File: src/rtl/ysyx_23060020_ifu.sv
// Instruction fetch unit: issues one AXI-lite-style read at a time, hands the
// returned word to the execute stage, then waits for the next fetch address.
module ysyx_23060020_ifu #(
  parameter logic [31:0] RESET_PC = 32'h8000_0000
) (
  input  logic        clk,
  input  logic        rst,
  output logic        mem_arvalid,
  output logic [31:0] mem_araddr,
  input  logic        mem_arready,
  input  logic        mem_rvalid,
  input  logic [31:0] mem_rdata,
  input  logic [1:0]  mem_rresp,
  output logic        mem_rready,
  output logic        inst_valid,
  output logic [31:0] inst,
  output logic [31:0] inst_pc,
  input  logic        inst_ready,
  input  logic        next_pc_valid,
  input  logic [31:0] next_pc,
  output logic        fetch_err,
  output logic        halted,
  output logic [31:0] fetch_cnt
);

  localparam logic [31:0] EBREAK = 32'h0010_0073;

  typedef enum logic [2:0] {
    IDLE,
    FETCH,
    WAIT_R,
    OUT,
    WAIT_PC,
    HALT,
    ERR
  } state_e;

  state_e      state_q, state_d;
  logic [31:0] pc_q, pc_d;
  logic [31:0] inst_q, inst_d;
  logic [31:0] inst_pc_q, inst_pc_d;
  logic [31:0] fetch_cnt_q, fetch_cnt_d;

  // NOTE: every variable gets its hold value first so no path through the
  // case statement can leave one unassigned and infer a latch.
  always_comb begin
    state_d     = state_q;
    pc_d        = pc_q;
    inst_d      = inst_q;
    inst_pc_d   = inst_pc_q;
    fetch_cnt_d = fetch_cnt_q;

    unique case (state_q)
      IDLE: begin
        state_d = FETCH;
        pc_d    = RESET_PC;
      end
      FETCH: begin
        if (mem_arready) state_d = WAIT_R;
      end
      WAIT_R: begin
        if (mem_rvalid) begin
          if (mem_rresp == 2'b00) begin
            inst_d    = mem_rdata;
            inst_pc_d = pc_q;
            state_d   = OUT;
          end else begin
            state_d = ERR;
          end
        end
      end
      OUT: begin
        if (inst_ready) begin
          fetch_cnt_d = fetch_cnt_q + 32'd1;
          state_d     = (inst_q == EBREAK) ? HALT : WAIT_PC;
        end
      end
      WAIT_PC: begin
        if (next_pc_valid) begin
          if (next_pc[1:0] == 2'b00) begin
            pc_d    = next_pc;
            state_d = FETCH;
          end else begin
            state_d = ERR;
          end
        end
      end
      HALT:    state_d = HALT;
      ERR:     state_d = ERR;
      default: state_d = ERR;
    endcase
  end

  // NOTE: state registers use non-blocking assignments so every flop samples
  // the pre-edge value of every other flop, independent of block ordering.
  always_ff @(posedge clk or negedge rst) begin
    if (!rst) begin
      state_q     <= IDLE;
      pc_q        <= RESET_PC;
      inst_q      <= '0;
      inst_pc_q   <= '0;
      fetch_cnt_q <= '0;
    end else begin
      state_q     <= state_d;
      pc_q        <= pc_d;
      inst_q      <= inst_d;
      inst_pc_q   <= inst_pc_d;
      fetch_cnt_q <= fetch_cnt_d;
    end
  end

  // All outputs are pure functions of registered state, so none of them can
  // combinationally depend on a handshake input.
  assign mem_arvalid = (state_q == FETCH);
  assign mem_araddr  = pc_q;
  assign mem_rready  = (state_q == WAIT_R);
  assign inst_valid  = (state_q == OUT);
  assign inst        = inst_q;
  assign inst_pc     = inst_pc_q;
  assign fetch_err   = (state_q == ERR);
  assign halted      = (state_q == HALT);
  assign fetch_cnt   = fetch_cnt_q;

endmodule

File: config.mk
export PLATFORM = ihp-sg13g2
export DESIGN_NAME = ysyx_23060020_ifu
export DESIGN_NICKNAME = d
export VERILOG_FILES = /design/src/rtl/ysyx_23060020_ifu.sv
export SDC_FILE = /design/constraint.sdc
export NUM_CORES = 1
export LEC_CHECK = 0
export BUFFER_PORTS_ARGS = -buffer_cell sg13g2_buf_2
export CAP_MARGIN = 10
export CELL_PAD_IN_SITES_DETAIL_PLACEMENT = 1
export CELL_PAD_IN_SITES_GLOBAL_PLACEMENT = 1
export CORE_UTILIZATION = 42
export CTS_BUF_LIST = sg13g2_buf_16
export DETAILED_ROUTE_END_ITERATION = 10
export HOLD_SLACK_MARGIN = 0.05
export PLACE_DENSITY_LB_ADDON = 0.1
export SLEW_MARGIN = 20
export SYNTH_ARGS = -nofsm -noshare
export SYNTH_HDL_FRONTEND = slang
export SYNTH_SLANG_ARGS = --single-unit
File: constraint.sdc
create_clock -name clk -period 1.4 [get_ports clk]
set_input_delay 0.14 -clock clk [delete_from_list [all_inputs] [get_ports clk]]
set_output_delay 0.14 -clock clk [all_outputs]
set_load 0.005 [all_outputs]
File: ihp-sg13g2_excerpts/config.mk
# Excerpt of ihp-sg13g2/config.mk
# A value set with ?= is a default, which the design's own settings replace.
export DONT_USE_CELLS += \
sg13g2_lgcp_1 \
sg13g2_sighold \
sg13g2_slgcp_1 \
sg13g2_dfrbp_2
export MIN_ROUTING_LAYER    ?= Metal2
export MAX_ROUTING_LAYER    ?= Metal5
File: ihp-sg13g2_excerpts/tech.lef
# Excerpt of ihp-sg13g2/lef/sg13g2_tech.lef
LAYER Metal2
  TYPE ROUTING ;
  DIRECTION VERTICAL ;
  PITCH 0.48 ;
  WIDTH 0.20 ;
END Metal2
LAYER Metal3
  TYPE ROUTING ;
  DIRECTION HORIZONTAL ;
  PITCH 0.42 ;
  WIDTH 0.20 ;
END Metal3
LAYER Metal4
  TYPE ROUTING ;
  DIRECTION VERTICAL ;
  PITCH 0.48 ;
  WIDTH 0.20 ;
END Metal4
LAYER Metal5
  TYPE ROUTING ;
  DIRECTION HORIZONTAL ;
  PITCH 0.42 ;
  WIDTH 0.20 ;
END Metal5
# Excerpt of ihp-sg13g2/lef/sg13g2_stdcell.lef
SITE CoreSite
  CLASS CORE ;
  SIZE 0.48 BY 3.78 ;
END CoreSite
File: ihp-sg13g2_excerpts/setRC.tcl
# Excerpt of ihp-sg13g2/setRC.tcl
# kohm/um and pF/um, for estimates until the routed wires are extracted.
set_layer_rc -layer Metal2 -resistance 2.53519E-03 -capacitance 1.69121E-04
set_layer_rc -layer Metal3 -resistance 1.54329E-03 -capacitance 1.82832E-04
set_layer_rc -layer Metal4 -resistance 6.31424E-04 -capacitance 1.66454E-04
set_layer_rc -layer Metal5 -resistance 6.84051E-04 -capacitance 8.57431E-05
set_wire_rc -signal -resistance 2.07259E-03 -capacitance 1.73072E-04
set_wire_rc -clock -resistance 2.48603E-03 -capacitance 1.44812E-04
File: ihp-sg13g2_excerpts/cells.lib
/* Excerpt of the cell library that the flow read, with its values unchanged. It holds, for a
   selection of cell families, the type with the most instances after synthesis of run 1. Some cells
   of the worst setup path after synthesis of run 1 are included. Delay tables are given for some
   arcs of that path, cut to the rows and columns near its slews and loads. Where several tables fit
   an arc's edges, the slowest sets its delay; tables that set no delay on this path are left out.
   Further tables are examples, with their first few index points only. Other cells, attributes and
   tables are omitted. */
/* ihp-sg13g2/lib/sg13g2_stdcell_typ_1p20V_25C.lib */
library (sg13g2_stdcell_typ_1p20V_25C) {
  delay_model : table_lookup;
  capacitive_load_unit (1,pf);
  leakage_power_unit : "1pW";
  time_unit : "1ns";
  voltage_unit : "1V";
  input_threshold_pct_fall : 50;
  input_threshold_pct_rise : 50;
  nom_temperature : 25;
  nom_voltage : 1.2;
  output_threshold_pct_fall : 50;
  output_threshold_pct_rise : 50;
  slew_lower_threshold_pct_fall : 20;
  slew_lower_threshold_pct_rise : 20;
  slew_upper_threshold_pct_fall : 80;
  slew_upper_threshold_pct_rise : 80;
  operating_conditions (sg13g2_stdcell_typ_1p20V_25C) {
    process : 1;
    temperature : 25;
    voltage : 1.2;
  }
  power_lut_template (POWER_7x7ds1) {
    variable_1 : input_transition_time;
    variable_2 : total_output_net_capacitance;
  }
  lu_table_template (TIMING_DELAY_7x7ds1) {
    variable_1 : input_net_transition;
    variable_2 : total_output_net_capacitance;
  }
  power_lut_template (passive_POWER_7x1ds1) {
    variable_1 : input_transition_time;
  }
  cell (sg13g2_and2_1) {
    area : 9.072;
    cell_leakage_power : 137.61;
    pin (X) {
      direction : "output";
      function : "(A*B)";
    }
    pin (A) {
      direction : "input";
      capacitance : 0.00254256;
    }
    pin (B) {
      direction : "input";
      capacitance : 0.00253612;
    }
  }
  cell (sg13g2_buf_4) {
    area : 14.5152;
    pin (X) {
      direction : "output";
      function : "A";
      timing () {
        related_pin : "A";
        timing_sense : positive_unate;
        timing_type : combinational;
        cell_fall (TIMING_DELAY_7x7ds1) {
          index_1 ("0.0186, 0.0966");
          index_2 ("0.001, 0.0936");
          values ( \
            "0.0624446, 0.126646", \
            "0.0998451, 0.165055" \
          );
        }
      }
    }
    pin (A) {
      direction : "input";
      capacitance : 0.00370215;
    }
  }
  cell (sg13g2_dfrbpq_1) {
    area : 48.9888;
    cell_leakage_power : 510.516;
    pin (Q) {
      direction : "output";
      function : "IQ";
      timing () {
        related_pin : "CLK";
        timing_sense : non_unate;
        timing_type : rising_edge;
        cell_rise (TIMING_DELAY_7x7ds1) {
          index_1 ("0.0186, 0.0966");
          index_2 ("0.001, 0.0234, 0.039");
          values ( \
            "0.156312, 0.221556, 0.264872", \
            "0.193883, 0.259702, 0.303134" \
          );
        }
      }
    }
    pin (CLK) {
      direction : "input";
      capacitance : 0.00276968;
      internal_power () {
        rise_power (passive_POWER_7x1ds1) {
          index_1 ("0.0186, 0.0966, 0.174");
          values ( \
            "0.0110468, 0.0106605, 0.0106869" \
          );
        }
      }
    }
    pin (D) {
      direction : "input";
      capacitance : 0.00141962;
    }
    pin (RESET_B) {
      direction : "input";
      capacitance : 0.00508666;
    }
    ff (IQ,IQN) {
      clear : "RESET_B'";
      clocked_on : "CLK";
      next_state : "D";
    }
  }
  cell (sg13g2_mux2_1) {
    area : 18.144;
    cell_leakage_power : 246.339;
    pin (X) {
      direction : "output";
      function : "(!S*A0)+(S*A1)";
      internal_power () {
        related_pin : "S";
        rise_power (POWER_7x7ds1) {
          index_1 ("0.0186, 0.0966, 0.174");
          index_2 ("0.001, 0.0234, 0.039");
          values ( \
            "0.00907677, 0.00945737, 0.00948487", \
            "0.00898543, 0.00934673, 0.00940513", \
            "0.00895423, 0.00924473, 0.00930633" \
          );
        }
      }
    }
    pin (A0) {
      direction : "input";
      capacitance : 0.00278055;
    }
    pin (A1) {
      direction : "input";
      capacitance : 0.00288461;
    }
    pin (S) {
      direction : "input";
      capacitance : 0.00505031;
    }
  }
  cell (sg13g2_nand3b_1) {
    area : 12.7008;
    pin (Y) {
      direction : "output";
      function : "!(!A_N*B*C)";
      timing () {
        related_pin : "C";
        timing_sense : negative_unate;
        timing_type : combinational;
        cell_fall (TIMING_DELAY_7x7ds1) {
          index_1 ("0.0186, 0.0966, 0.174");
          index_2 ("0.001, 0.0234, 0.039");
          values ( \
            "0.0602347, 0.196311, 0.289526", \
            "0.0852217, 0.226951, 0.320666", \
            "0.10193, 0.253028, 0.347963" \
          );
        }
      }
    }
    pin (A_N) {
      direction : "input";
      capacitance : 0.00222256;
    }
    pin (B) {
      direction : "input";
      capacitance : 0.00297309;
    }
    pin (C) {
      direction : "input";
      capacitance : 0.00298984;
    }
  }
  cell (sg13g2_nand4_1) {
    area : 10.8864;
    cell_leakage_power : 91.5718;
    pin (Y) {
      direction : "output";
      function : "!(A*B*C*D)";
    }
    pin (A) {
      direction : "input";
      capacitance : 0.00287103;
    }
    pin (B) {
      direction : "input";
      capacitance : 0.00301034;
    }
    pin (C) {
      direction : "input";
      capacitance : 0.00302907;
    }
    pin (D) {
      direction : "input";
      capacitance : 0.00299934;
    }
  }
  cell (sg13g2_nor4_2) {
    area : 21.7728;
    pin (Y) {
      direction : "output";
      function : "!(A+B+C+D)";
      timing () {
        related_pin : "B";
        timing_sense : negative_unate;
        timing_type : combinational;
        cell_rise (TIMING_DELAY_7x7ds1) {
          index_1 ("0.0186, 0.0966, 0.174");
          index_2 ("0.001, 0.0468");
          values ( \
            "0.106402, 0.381209", \
            "0.131772, 0.407908", \
            "0.148284, 0.429142" \
          );
        }
      }
    }
    pin (A) {
      direction : "input";
      capacitance : 0.00575888;
    }
    pin (B) {
      direction : "input";
      capacitance : 0.00571716;
    }
    pin (C) {
      direction : "input";
      capacitance : 0.00567206;
    }
    pin (D) {
      direction : "input";
      capacitance : 0.00553397;
    }
  }
  cell (sg13g2_or3_1) {
    area : 12.7008;
    pin (X) {
      direction : "output";
      function : "(A+B+C)";
      timing () {
        related_pin : "B";
        timing_sense : positive_unate;
        timing_type : combinational;
        cell_fall (TIMING_DELAY_7x7ds1) {
          index_1 ("0.0186, 0.0966, 0.174");
          index_2 ("0.001, 0.0234, 0.039");
          values ( \
            "0.128107, 0.203094, 0.240933", \
            "0.156272, 0.231527, 0.269774", \
            "0.177169, 0.254006, 0.292505" \
          );
        }
      }
    }
    pin (A) {
      direction : "input";
      capacitance : 0.00259423;
    }
    pin (B) {
      direction : "input";
      capacitance : 0.00252763;
    }
    pin (C) {
      direction : "input";
      capacitance : 0.00240308;
    }
  }
  cell (sg13g2_xnor2_1) {
    area : 14.5152;
    cell_leakage_power : 194.767;
    pin (Y) {
      direction : "output";
      function : "!(A^B)";
    }
    pin (A) {
      direction : "input";
      capacitance : 0.00562179;
    }
    pin (B) {
      direction : "input";
      capacitance : 0.00508831;
    }
  }
  cell (sg13g2_xor2_1) {
    area : 14.5152;
    pin (X) {
      direction : "output";
      function : "(A^B)";
      timing () {
        related_pin : "B";
        timing_sense : positive_unate;
        timing_type : combinational;
        when : "!A";
        cell_rise (TIMING_DELAY_7x7ds1) {
          index_1 ("0.0966, 0.174");
          index_2 ("0.001, 0.0234");
          values ( \
            "0.106176, 0.236836", \
            "0.127468, 0.258204" \
          );
        }
      }
    }
    pin (A) {
      direction : "input";
      capacitance : 0.00574527;
    }
    pin (B) {
      direction : "input";
      capacitance : 0.00513561;
    }
  }
}
# The excerpt's cells in the synthesized netlist of run 1
[synth_cells_by_type] cell_type="dfrbpq_1" count=131 area_um2=6417.5
[synth_cells_by_type] cell_type="mux2_1" count=94 area_um2=1705.5
[synth_cells_by_type] cell_type="and2_1" count=40 area_um2=362.9
[synth_cells_by_type] cell_type="xnor2_1" count=20 area_um2=290.3
[synth_cells_by_type] cell_type="nand4_1" count=20 area_um2=217.7
[synth_cells_by_type] cell_type="xor2_1" count=12 area_um2=174.2
[synth_cells_by_type] cell_type="nor4_2" count=10 area_um2=217.7
[synth_cells_by_type] cell_type="buf_4" count=9 area_um2=130.6
[synth_cells_by_type] cell_type="nand3b_1" count=1 area_um2=12.7
[synth_cells_by_type] cell_type="or3_1" count=1 area_um2=12.7
[synth_cells_by_type] cell_type="types not in the excerpt (20)" count=103 area_um2=976.1
[synth_cells_by_type] cell_type="total" count=441 area_um2=10518.0

# Cell delays on the worst setup path before layout of run 1
# No wires, ideal clock.
[synth_launch] path_kind="reg2reg" launch_clk_at_ns=0.0000
[synth_arcs] cell_type="dfrbpq_1" arc="CLK -> Q" edge_in_out="rise -> rise" input_transition_ns=0.0000 output_load_pF=0.0110 cell_delay_ns=0.1764
[synth_arcs] cell_type="buf_8" arc="A -> X" edge_in_out="rise -> rise" input_transition_ns=0.0556 output_load_pF=0.0316 cell_delay_ns=0.0859
[synth_arcs] cell_type="nand3b_1" arc="C -> Y" edge_in_out="rise -> fall" input_transition_ns=0.0308 output_load_pF=0.0036 cell_delay_ns=0.0797
[synth_arcs] cell_type="buf_4" arc="A -> X" edge_in_out="fall -> fall" input_transition_ns=0.0597 output_load_pF=0.0254 cell_delay_ns=0.0992
[synth_arcs] cell_type="or3_1" arc="B -> X" edge_in_out="fall -> fall" input_transition_ns=0.0353 output_load_pF=0.0066 cell_delay_ns=0.1528
[synth_arcs] cell_type="buf_4" arc="A -> X" edge_in_out="fall -> fall" input_transition_ns=0.0462 output_load_pF=0.0542 cell_delay_ns=0.1128
[synth_arcs] cell_type="nor4_2" arc="B -> Y" edge_in_out="fall -> rise" input_transition_ns=0.0556 output_load_pF=0.0052 cell_delay_ns=0.1438
[synth_arcs] cell_type="xor2_1" arc="B -> X" edge_in_out="rise -> rise" input_transition_ns=0.1144 output_load_pF=0.0014 cell_delay_ns=0.1135
[synth_path_end] arrival_ns=0.9640 required_ns=1.2763 path_slack_ns=0.3123

==> reports/qor.yml, run 1 <==
layout_commonest_cell: "buf_2"
grt_usage: 0.09547
synth.area.top_cells: "dfrbpq_1, mux2_1, and2_1, xnor2_1, nand4_1"
utilization: 0.6201
clk_pin_slew_ns: 0.02
vias_per_cell: 5.839
finalSetupViolations: 0
pwr-share-comb: 0.024
slew_viol_final: 0
core_area_mm2: 0.02447
area_growth_pct: 44.28
wl_um: 26630
finalHoldViolations: 0
place_congestion: 0.5897
cts_buffers: 49
sw_frac_of_total: 0.1506
vias: 4420
powerDensity_mw_per_mm2: 804.7
die-area_mm2: 0.03735
port_buffers: 204
fillers: 1380
wire_per_inst_um: 35.17
fin_worst_skew_ns: 0.005814
p_leak_nw: 664.7
p_switching_w: 0.001840
p_int_w: 0.01037
overflow: 0
min_period_ns: 1.309
yosysSeqAreaShare: 0.6101
initial_core_util: 0.4298
synthesis.nets: 513
antenna_found_initial: 0
cp_data_required_time_ns: 1.55
drtIter0Drc: 199
cts_setup_buffers: 0
cts_tree: "done"
reg2reg_setup_slack_ns: 0.09
diodes: 0
drv_fanout: 1
synth-seq-cells: 131
peakVddDrop_mv: 15.21
synthesis.area_mm2: 0.01052
dp_hpwl_um: 19520
final_net_count: 828
setup.worst_path.class: "flop to flop"
grt_pass1_vias: 5046
synth_flop_cell: "dfrbpq_1"
synth.distinct_cells: 30
start_kind: "flop"
grt_pass1_wl_um: 39330
taps: 0
syn_area_per_cell_um2: 23.85
failed_checks: "fanout limit"
htree_num_levels: 5
dpl.cell_count: 682
drive_gt1_frac: 0.3686
grt_max_degree: 17
ios: 205
cts_sinks: 131
cts_buffer_depth: 3
fin_setup_tns_ns: 0
stdcell_count: 757
rsz0062_at_grt: "no"
num_rows: 41
drv_cap: 0
layout_common_cells: "buf_2, dfrbpq_1, mux2_1"
worst_setup_path_end_kind: "flop"
netlist_instances: 441
finalCritPeriodShare: 0.9353
yosysTopAreaCell: "dfrbpq_1"
clkLatencyLatePin_ns: 0.29
die_h_um: 193.3
power_frac_clock: 0.551
critPathMaxFanout: 8
cts_root_buf: "buf_16"
fmax_ghz: 0.7637
status: "complete, but fails checks"
drtPass1Iterations: 4
drc: 0
tightest_slew_ns: 0.2821
synth_top_area_frac: 0.6101
ant_nets: 0
ys_warn_count: 1
min_path_type: "input pin to flop"
die_w_um: 193.3
seqPwrFrac: 0.425
worstPathArrival_ns: 1.46
max-slew-margin-rel: 0.8875
total_power_w: 0.01221
-- layout make-up --
type / count / area [um2] / area share
flip-flops and latches: 131 / 6418 / 0.4229
multi-input cells: 271 / 3707 / 0.2443
repair buffers: 293 / 2758 / 0.1817
clock buffers: 49 / 2223 / 0.1465
inverters: 10 / 54.43 / 0.003587
clock inverters: 3 / 16.33 / 0.001076
-- synthesized netlist by cell type, types with 2 or more instances --
cell type,count
mux2_1,94
xnor2_1,20
nand3_1,8
dfrbpq_1,131
nand2b_1,5
xor2_1,12
nor3_1,3
nor2_1,8
nor2b_1,5
and2_1,40
or2_1,3
nand2_1,8
a21oi_1,7
buf_1,7
buf_2,10
nor4_2,10
and3_1,2
inv_1,10
nand4_1,20
nor4_1,7
o21ai_1,6
and4_1,7
buf_8,3
buf_4,9
-- power by group through the flow --
stage          Clock [W]  Combinational (W)  Sequential, W
3_5_place_dp           0           0.000255        0.00522
3_3_place_gp           0           0.000252        0.00521
6_report         0.00673           0.000298        0.00519
4_1_cts          0.00675           0.000300        0.00519
2_1_floorplan          0          0.0000536        0.00521
5_1_grt          0.00696           0.000324        0.00519
-- kinds of logic (layout without fill, tap and decap cells) --
| logic type | count (synthesis) | count (layout) | synth area share |
|---|---|---|---|
| AOI/OAI and AO/OA | 15 | 15 | 0.01345 |
| buffers and inverters | 39 | 355 | 0.03778 |
| xor gates and xnor gates | 32 | 32 | 0.04416 |
| and+or+nand+nor | 130 | 130 | 0.1323 |
| DFF | 131 | 131 | 0.6101 |
| muxes | 94 | 94 | 0.1622 |
-- sequential cells by signal, summed over array words and instances, names as in the netlist --
signal and cells:
fetch_cnt 32, inst 32, inst_pc 32, mem_araddr 32, state_q 3
-- timing repair --
action | in CTS | in global routing
hold endpoints to repair | 22 | 1
gates resized for setup | 0 | 1
hold buffers | 22 | 1
endpoints found under the setup margin | 0 | 6
-- worst paths after layout --
| path | depth (start not counted) | endpoint | from |
|---|---|---|---|
| worst max-delay path | 5 | fetch_cnt[29]$_DFFE_PN0P_ | fetch_cnt[5]$_DFFE_PN0P_ |
| max in group asynchronous | 3 | inst[24]$_DFFE_PN0P_ | rst |
| worst max register to register | 5 | fetch_cnt[29]$_DFFE_PN0P_ | fetch_cnt[5]$_DFFE_PN0P_ |
| min in group asynchronous | 2 | mem_araddr[24]$_DFFE_PN0P_ | rst |
| worst min register to register | 1 | fetch_cnt[31]$_DFFE_PN0P_ | fetch_cnt[31]$_DFFE_PN0P_ |
| worst min-delay path | 2 | inst[26]$_DFFE_PN0P_ | mem_rdata[26] |
-- critical path: stages (launching register included) --
cell and delay (ns):
dfrbpq_1 0.25, nand4_1 0.23, or2_1 0.22, buf_2 0.17, nor4_2 0.17, xor2_1 0.14
-- stage by stage --
step           cell area, um2  hold WS (ns)  worst slack [ns]
2_1_floorplan           10520        0.2370            0.3123
3_3_place_gp            12560        0.2688            0.2211
3_5_place_dp            12560        0.2744           0.09354
4_1_cts                 15160       0.05225           0.08462
5_1_grt                 15180       0.05083           0.01095
6_report                15180       0.06791           0.09064
-- layer usage --
layer / GRT usage / vias up / wire length (um)
Metal5: 0 / - / 0
Metal1: - / 2290 / -
Metal2: 0.2544 / 2090 / 15670
Metal3: 0.1386 / 40 / 10660
Metal4: 0.001070 / 0 / 294
(Power assumes the default switching activity.)
==> run 2: changes to the inputs <==
--- a/config.mk
+++ b/config.mk
@@ -9,7 +9,7 @@
 export CAP_MARGIN = 10
 export CELL_PAD_IN_SITES_DETAIL_PLACEMENT = 1
 export CELL_PAD_IN_SITES_GLOBAL_PLACEMENT = 1
-export CORE_UTILIZATION = 42
+export CORE_UTILIZATION = 31
 export CTS_BUF_LIST = sg13g2_buf_16
 export DETAILED_ROUTE_END_ITERATION = 10
 export HOLD_SLACK_MARGIN = 0.05
==> run 2 against run 1 <==
Net effect: the flow still finishes with violations (fanout limit); setup slack improved by 0.045 ns; combinational power rose by 8.4%; global-route usage is 2.4 points lower; register-to-register slack improved by 0.04 ns; final cell count increased by 1.8%; total power about the same; fmax is 3.5% higher; clock power hardly changed; critical path depth is 1 higher; final area is 1.7% higher; clock skew is 0.0024 ns lower; critical path type unchanged.
==> reports/qor.yml, run 2 (synthesis results as in run 1) <==
drv_cap: 0
layout_commonest_cell: "buf_2"
start_kind: "flop"
grt_max_degree: 17
clk_pin_slew_ns: 0.02
r2r_end: "fetch_cnt[15]$_DFFE_PN0P_"
drtIter0Drc: 88
rsz0062_at_grt: "no"
wl_metal4_um: 233
place_congestion: 0.5736
grt_pass1_wl_um: 38660
cts_sinks: 131
wire_per_inst_um: 33.40
fin_worst_skew_ns: 0.003424
antenna_found_initial: 0
finalCritPeriodShare: 0.9033
ant_nets: 0
drt-metal2-wl_um: 13990
drc: 0
core_area_mm2: 0.03336
vias: 4411
grt_usage: 0.07188
min_path_type: "input pin to flop"
dp_hpwl_um: 19940
setup.worst_path.class: "flop to flop"
die_w_um: 219.2
powerDensity_mw_per_mm2: 791.5
critPathMaxFanout: 6
min_period_ns: 1.265
max-slew-margin-rel: 0.8914
fin_setup_tns_ns: 0
worst_r2r_path_depth: 6
cts_setup_buffers: 0
die-area_mm2: 0.04805
r2r_start: "state_q[0]$_DFFE_PN0P_"
hold_depth: 3
routed.top_layer: "Metal4"
crit_start: "state_q[0]$_DFFE_PN0P_"
num_rows: 48
min_to: "mem_araddr[31]$_DFFE_PN1P_"
final_net_count: 842
taps: 0
port_buffers: 204
status: "complete, but fails checks"
wl_um: 25750
failed_checks: "fanout limit"
fmax_ghz: 0.7908
cts_root_buf: "buf_16"
cts_buffers: 49
placed_cell_area_mm2: 0.01268
cts_buffer_depth: 3
finalSetupViolations: 0
vias_per_cell: 5.721
htree_num_levels: 5
peakVddDrop_mv: 15.73
layout_common_cells: "buf_2, dfrbpq_1, mux2_1"
reg2reg_setup_slack_ns: 0.14
p_leak_nw: 1206
cts_tree: "done"
design_area_mm2: 0.01544
drtPass1Iterations: 4
dr_wl_metal3_um: 11520
drive_gt1_frac: 0.3671
ios: 205
grt_pass1_vias: 5126
cp_data_required_time_ns: 1.56
worstPathArrival_ns: 1.43
drv_fanout: 1
overflow: 0
clkLatencyLatePin_ns: 0.28
diodes: 0
finalHoldViolations: 0
die_h_um: 219.2
area_growth_pct: 46.78
cts-resized-gates: 0
hold_start: "next_pc[31]"
worst_setup_path_end_kind: "flop"
initial_core_util: 0.3153
tightest_slew_ns: 0.2724
slew_viol_final: 0
-- run 2: final cells by class --
| type | count | area, um2 |
|---|---|---|
| Fill cell | 2081 | 17920 |
| Timing Repair Buffer | 307 | 3025 |
| Multi-Input combinational cell | 271 | 3703 |
| Sequential cell | 131 | 6418 |
| Inverter | 10 | 54.43 |
| Clock inverter | 3 | 16.33 |
| Clock buffer | 49 | 2223 |
-- run 2: metrics by stage --
step	hold slack, ns	setup WS [ns]	instances	util	power (W)
finish	0.08401	0.1354	771	0.4628	0.01222
global route	0.07497	0.01711	771	0.4628	0.01251
CTS	0.05509	0.1063	771	0.4628	0.01228
detailed placement	0.2703	0.1062	687	0.3801	0.005484
global placement	0.2767	0.1785	687	0.3801	0.005479
floorplan	0.2370	0.3123	441	-	0.005260
-- run 2: worst max-delay path by stage --
stage	endpoint	slack (ns)	cells past startpoint
3_5_place_dp	fetch_cnt[15]$_DFFE_PN0P_	0.11	6
2_1_floorplan	fetch_cnt[28]$_DFFE_PN0P_	0.31	7
3_3_place_gp	fetch_cnt[15]$_DFFE_PN0P_	0.18	6
5_1_grt	fetch_cnt[15]$_DFFE_PN0P_	0.02	6
4_1_cts	fetch_cnt[15]$_DFFE_PN0P_	0.11	6
6_report	fetch_cnt[15]$_DFFE_PN0P_	0.14	6
-- run 2: critical path, stage by stage (launching register included) --
cell and delay, ns:
dfrbpq_1 0.22, nand3b_1 0.14, buf_1 0.16, nor3_2 0.17, buf_1 0.17, nand4_1 0.17, xnor2_1 0.12
-- run 2: layer usage --
metal | up-vias | GRT usage
Metal3 | 23 | 0.1157
Metal2 | 2076 | 0.1781
Metal5 | - | 0
Metal1 | 2312 | -
Metal4 | 0 | 0
-- run 2: power breakdown --
group	switching, W	internal, W	total [W]
combinational	0.000134	0.000189	0.000323
clock	0.00165	0.00506	0.00672
sequential	0.0000388	0.00514	0.00518
total	0.00183	0.0104	0.0122
-- run 2: repair_timing --
action | 4_1_cts | 5_1_grt
hold endpoints to repair | 32 | 0
endpoints found under the setup margin | 0 | 1
hold buffers | 32 | 0
==> run 3: changes to the inputs <==
--- a/config.mk
+++ b/config.mk
@@ -14,6 +14,7 @@
 export DETAILED_ROUTE_END_ITERATION = 10
 export HOLD_SLACK_MARGIN = 0.05
 export PLACE_DENSITY_LB_ADDON = 0.1
+export REMOVE_ABC_BUFFERS = 1
 export SLEW_MARGIN = 20
 export SYNTH_ARGS = -nofsm -noshare
 export SYNTH_HDL_FRONTEND = slang
==> run 3 against run 2 <==
Net effect: the run still ends with fanout limit unresolved; global-route usage about the same; critical path depth is the same; final cell count decreased by 0.52%; critical endpoint is now inst_pc[20]$_DFFE_PN0P_; largest cell class unchanged; largest power group unchanged.
==> reports/qor.yml, run 3 (synthesis results as in run 1) <==
min_period_ns: 1.282
port_buffers: 204
crit_chain: "buf_2, nor2b_1, nand4_1, buf_2, buf_2, mux2_1"
drv_cap: 0
design_area_mm2: 0.01532
ios: 205
max-slew-margin-rel: 0.8671
ant_nets: 0
taps: 0
fillers: 2080
critPathMaxFanout: 8
finalSetupViolations: 0
layout_commonest_cell: "buf_2"
die_w_um: 219.2
layout_common_cells: "buf_2, dfrbpq_1, mux2_1"
die-area_mm2: 0.04805
setup_slack_ns: 0.1185
drc: 0
rsz0062_at_grt: "no"
finalHoldViolations: 0
fin_setup_tns_ns: 0
fin_worst_skew_ns: 0.003625
total_power_w: 0.01221
diodes: 0
cts_buffer_depth: 3
cts_sinks: 131
area_growth_pct: 45.66
start_kind: "flop"
clk_pin_slew_ns: 0.02
die_h_um: 219.2
vias_per_cell: 5.621
finalCritPeriodShare: 0.9154
crit_path_max_incr_delay_ns: 0.22
final_net_count: 838
dp_hpwl_um: 20150
routed.top_layer: "Metal4"
cts_buffers: 49
num_rows: 48
wl_um: 25700
peakVddDrop_mv: 11.06
pre_cts_ws_ns: 0.06729
cts_root_buf: "buf_16"
worst_setup_path_end_kind: "flop"
dr_wl_metal3_um: 11880
cts_tree: "done"
grt_pass1_vias: 5025
status: "complete, but fails checks"
wl_metal4_um: 26
overflow: 0
initial_core_util: 0.3153
fmax_ghz: 0.7803
clkLatencyLatePin_ns: 0.28
wire_per_inst_um: 33.50
drtIter0Drc: 155
placed_cell_area_mm2: 0.01257
slew_viol_final: 0
slowest_stage: "dfrbpq_1"
vias: 4311
worstPathArrival_ns: 1.44
cp_data_required_time_ns: 1.56
setup.worst_path.class: "flop to flop"
reg2reg_setup_slack_ns: 0.12
min_path_type: "input pin to flop"
core_area_mm2: 0.03336
critPathMostFrequentCell: "buf_2"
place_congestion: 0.5700
drt-metal2-wl_um: 13790
p_leak_nw: 1213
tightest_slew_ns: 0.3332
drtPass1Iterations: 4
powerDensity_mw_per_mm2: 797.0
drv_fanout: 1
grt_usage: 0.07194
failed_checks: "fanout limit"
antenna_found_initial: 0
grt_max_degree: 17
drive_gt1_frac: 0.3690
grt_pass1_wl_um: 38630
htree_num_levels: 5
-- run 3: cell types whose count changed in the layout (fill, tap and decap cells not counted), sizes merged --
cell / before / now
buf: 324 / 321
dlygate4sd3: 32 / 31
-- run 3: metal layers --
metal   global-route usage  up-vias
Metal1                   -     2306
Metal2              0.1760     1999
Metal3              0.1176        6
Metal4                   0        0
Metal5                   0        -
-- run 3: worst max-delay path, delay by kind of cell, from the launching register on --
| kind | cells | cell delay, ns |
|---|---|---|
| muxes | 1 | 0.15 |
| buffers and inverters | 3 | 0.48 |
| and+or+nand+nor | 2 | 0.31 |
| DFF | 1 | 0.22 |
-- run 3: where the power goes --
part / switching [W] / internal (W)
registers: 0.0000409 / 0.00514
logic: 0.000130 / 0.000178
clock network: 0.00166 / 0.00506
total: 0.00183 / 0.0104
-- run 3: cell type report --
type | count | area (um2) | area share
flip-flops and latches | 131 | 6418 | 0.4189
clock buffers | 49 | 2223 | 0.1451
repair buffers | 303 | 2907 | 0.1897
clock inverters | 3 | 16.33 | 0.001066
inverters | 10 | 54.43 | 0.003553
multi-input cells | 271 | 3703 | 0.2417
-- run 3: stage by stage --
step           hold WS, ns  utilization  std cells
5_1_grt            0.05740       0.4593        767
2_1_floorplan       0.2370            -        412
6_report           0.07566       0.4593        767
3_5_place_dp        0.2727       0.3769        684
4_1_cts            0.05193       0.4587        766
3_3_place_gp        0.2674       0.3769        684
-- run 3: timing repair --
action                                  in CTS  in global routing
endpoints found under the setup margin       0                 16
setup buffers                                0                  0
hold buffers                                30                  1
gates resized for setup                      0                  2
hold endpoints to repair                    30                  1
-- run 3: path summary, 6_finish.rpt --
path | from | end | cells after the start
min in group asynchronous | rst | inst_pc[23]$_DFFE_PN0P_ | 1
max in group asynchronous | rst | fetch_cnt[1]$_DFFE_PN0P_ | 3
worst max-delay path | state_q[1]$_DFFE_PN0P_ | inst_pc[20]$_DFFE_PN0P_ | 6
worst min-delay path | mem_rdata[22] | inst[22]$_DFFE_PN0P_ | 2
worst min register to register | fetch_cnt[31]$_DFFE_PN0P_ | fetch_cnt[31]$_DFFE_PN0P_ | 1
worst max register to register | state_q[1]$_DFFE_PN0P_ | inst_pc[20]$_DFFE_PN0P_ | 6
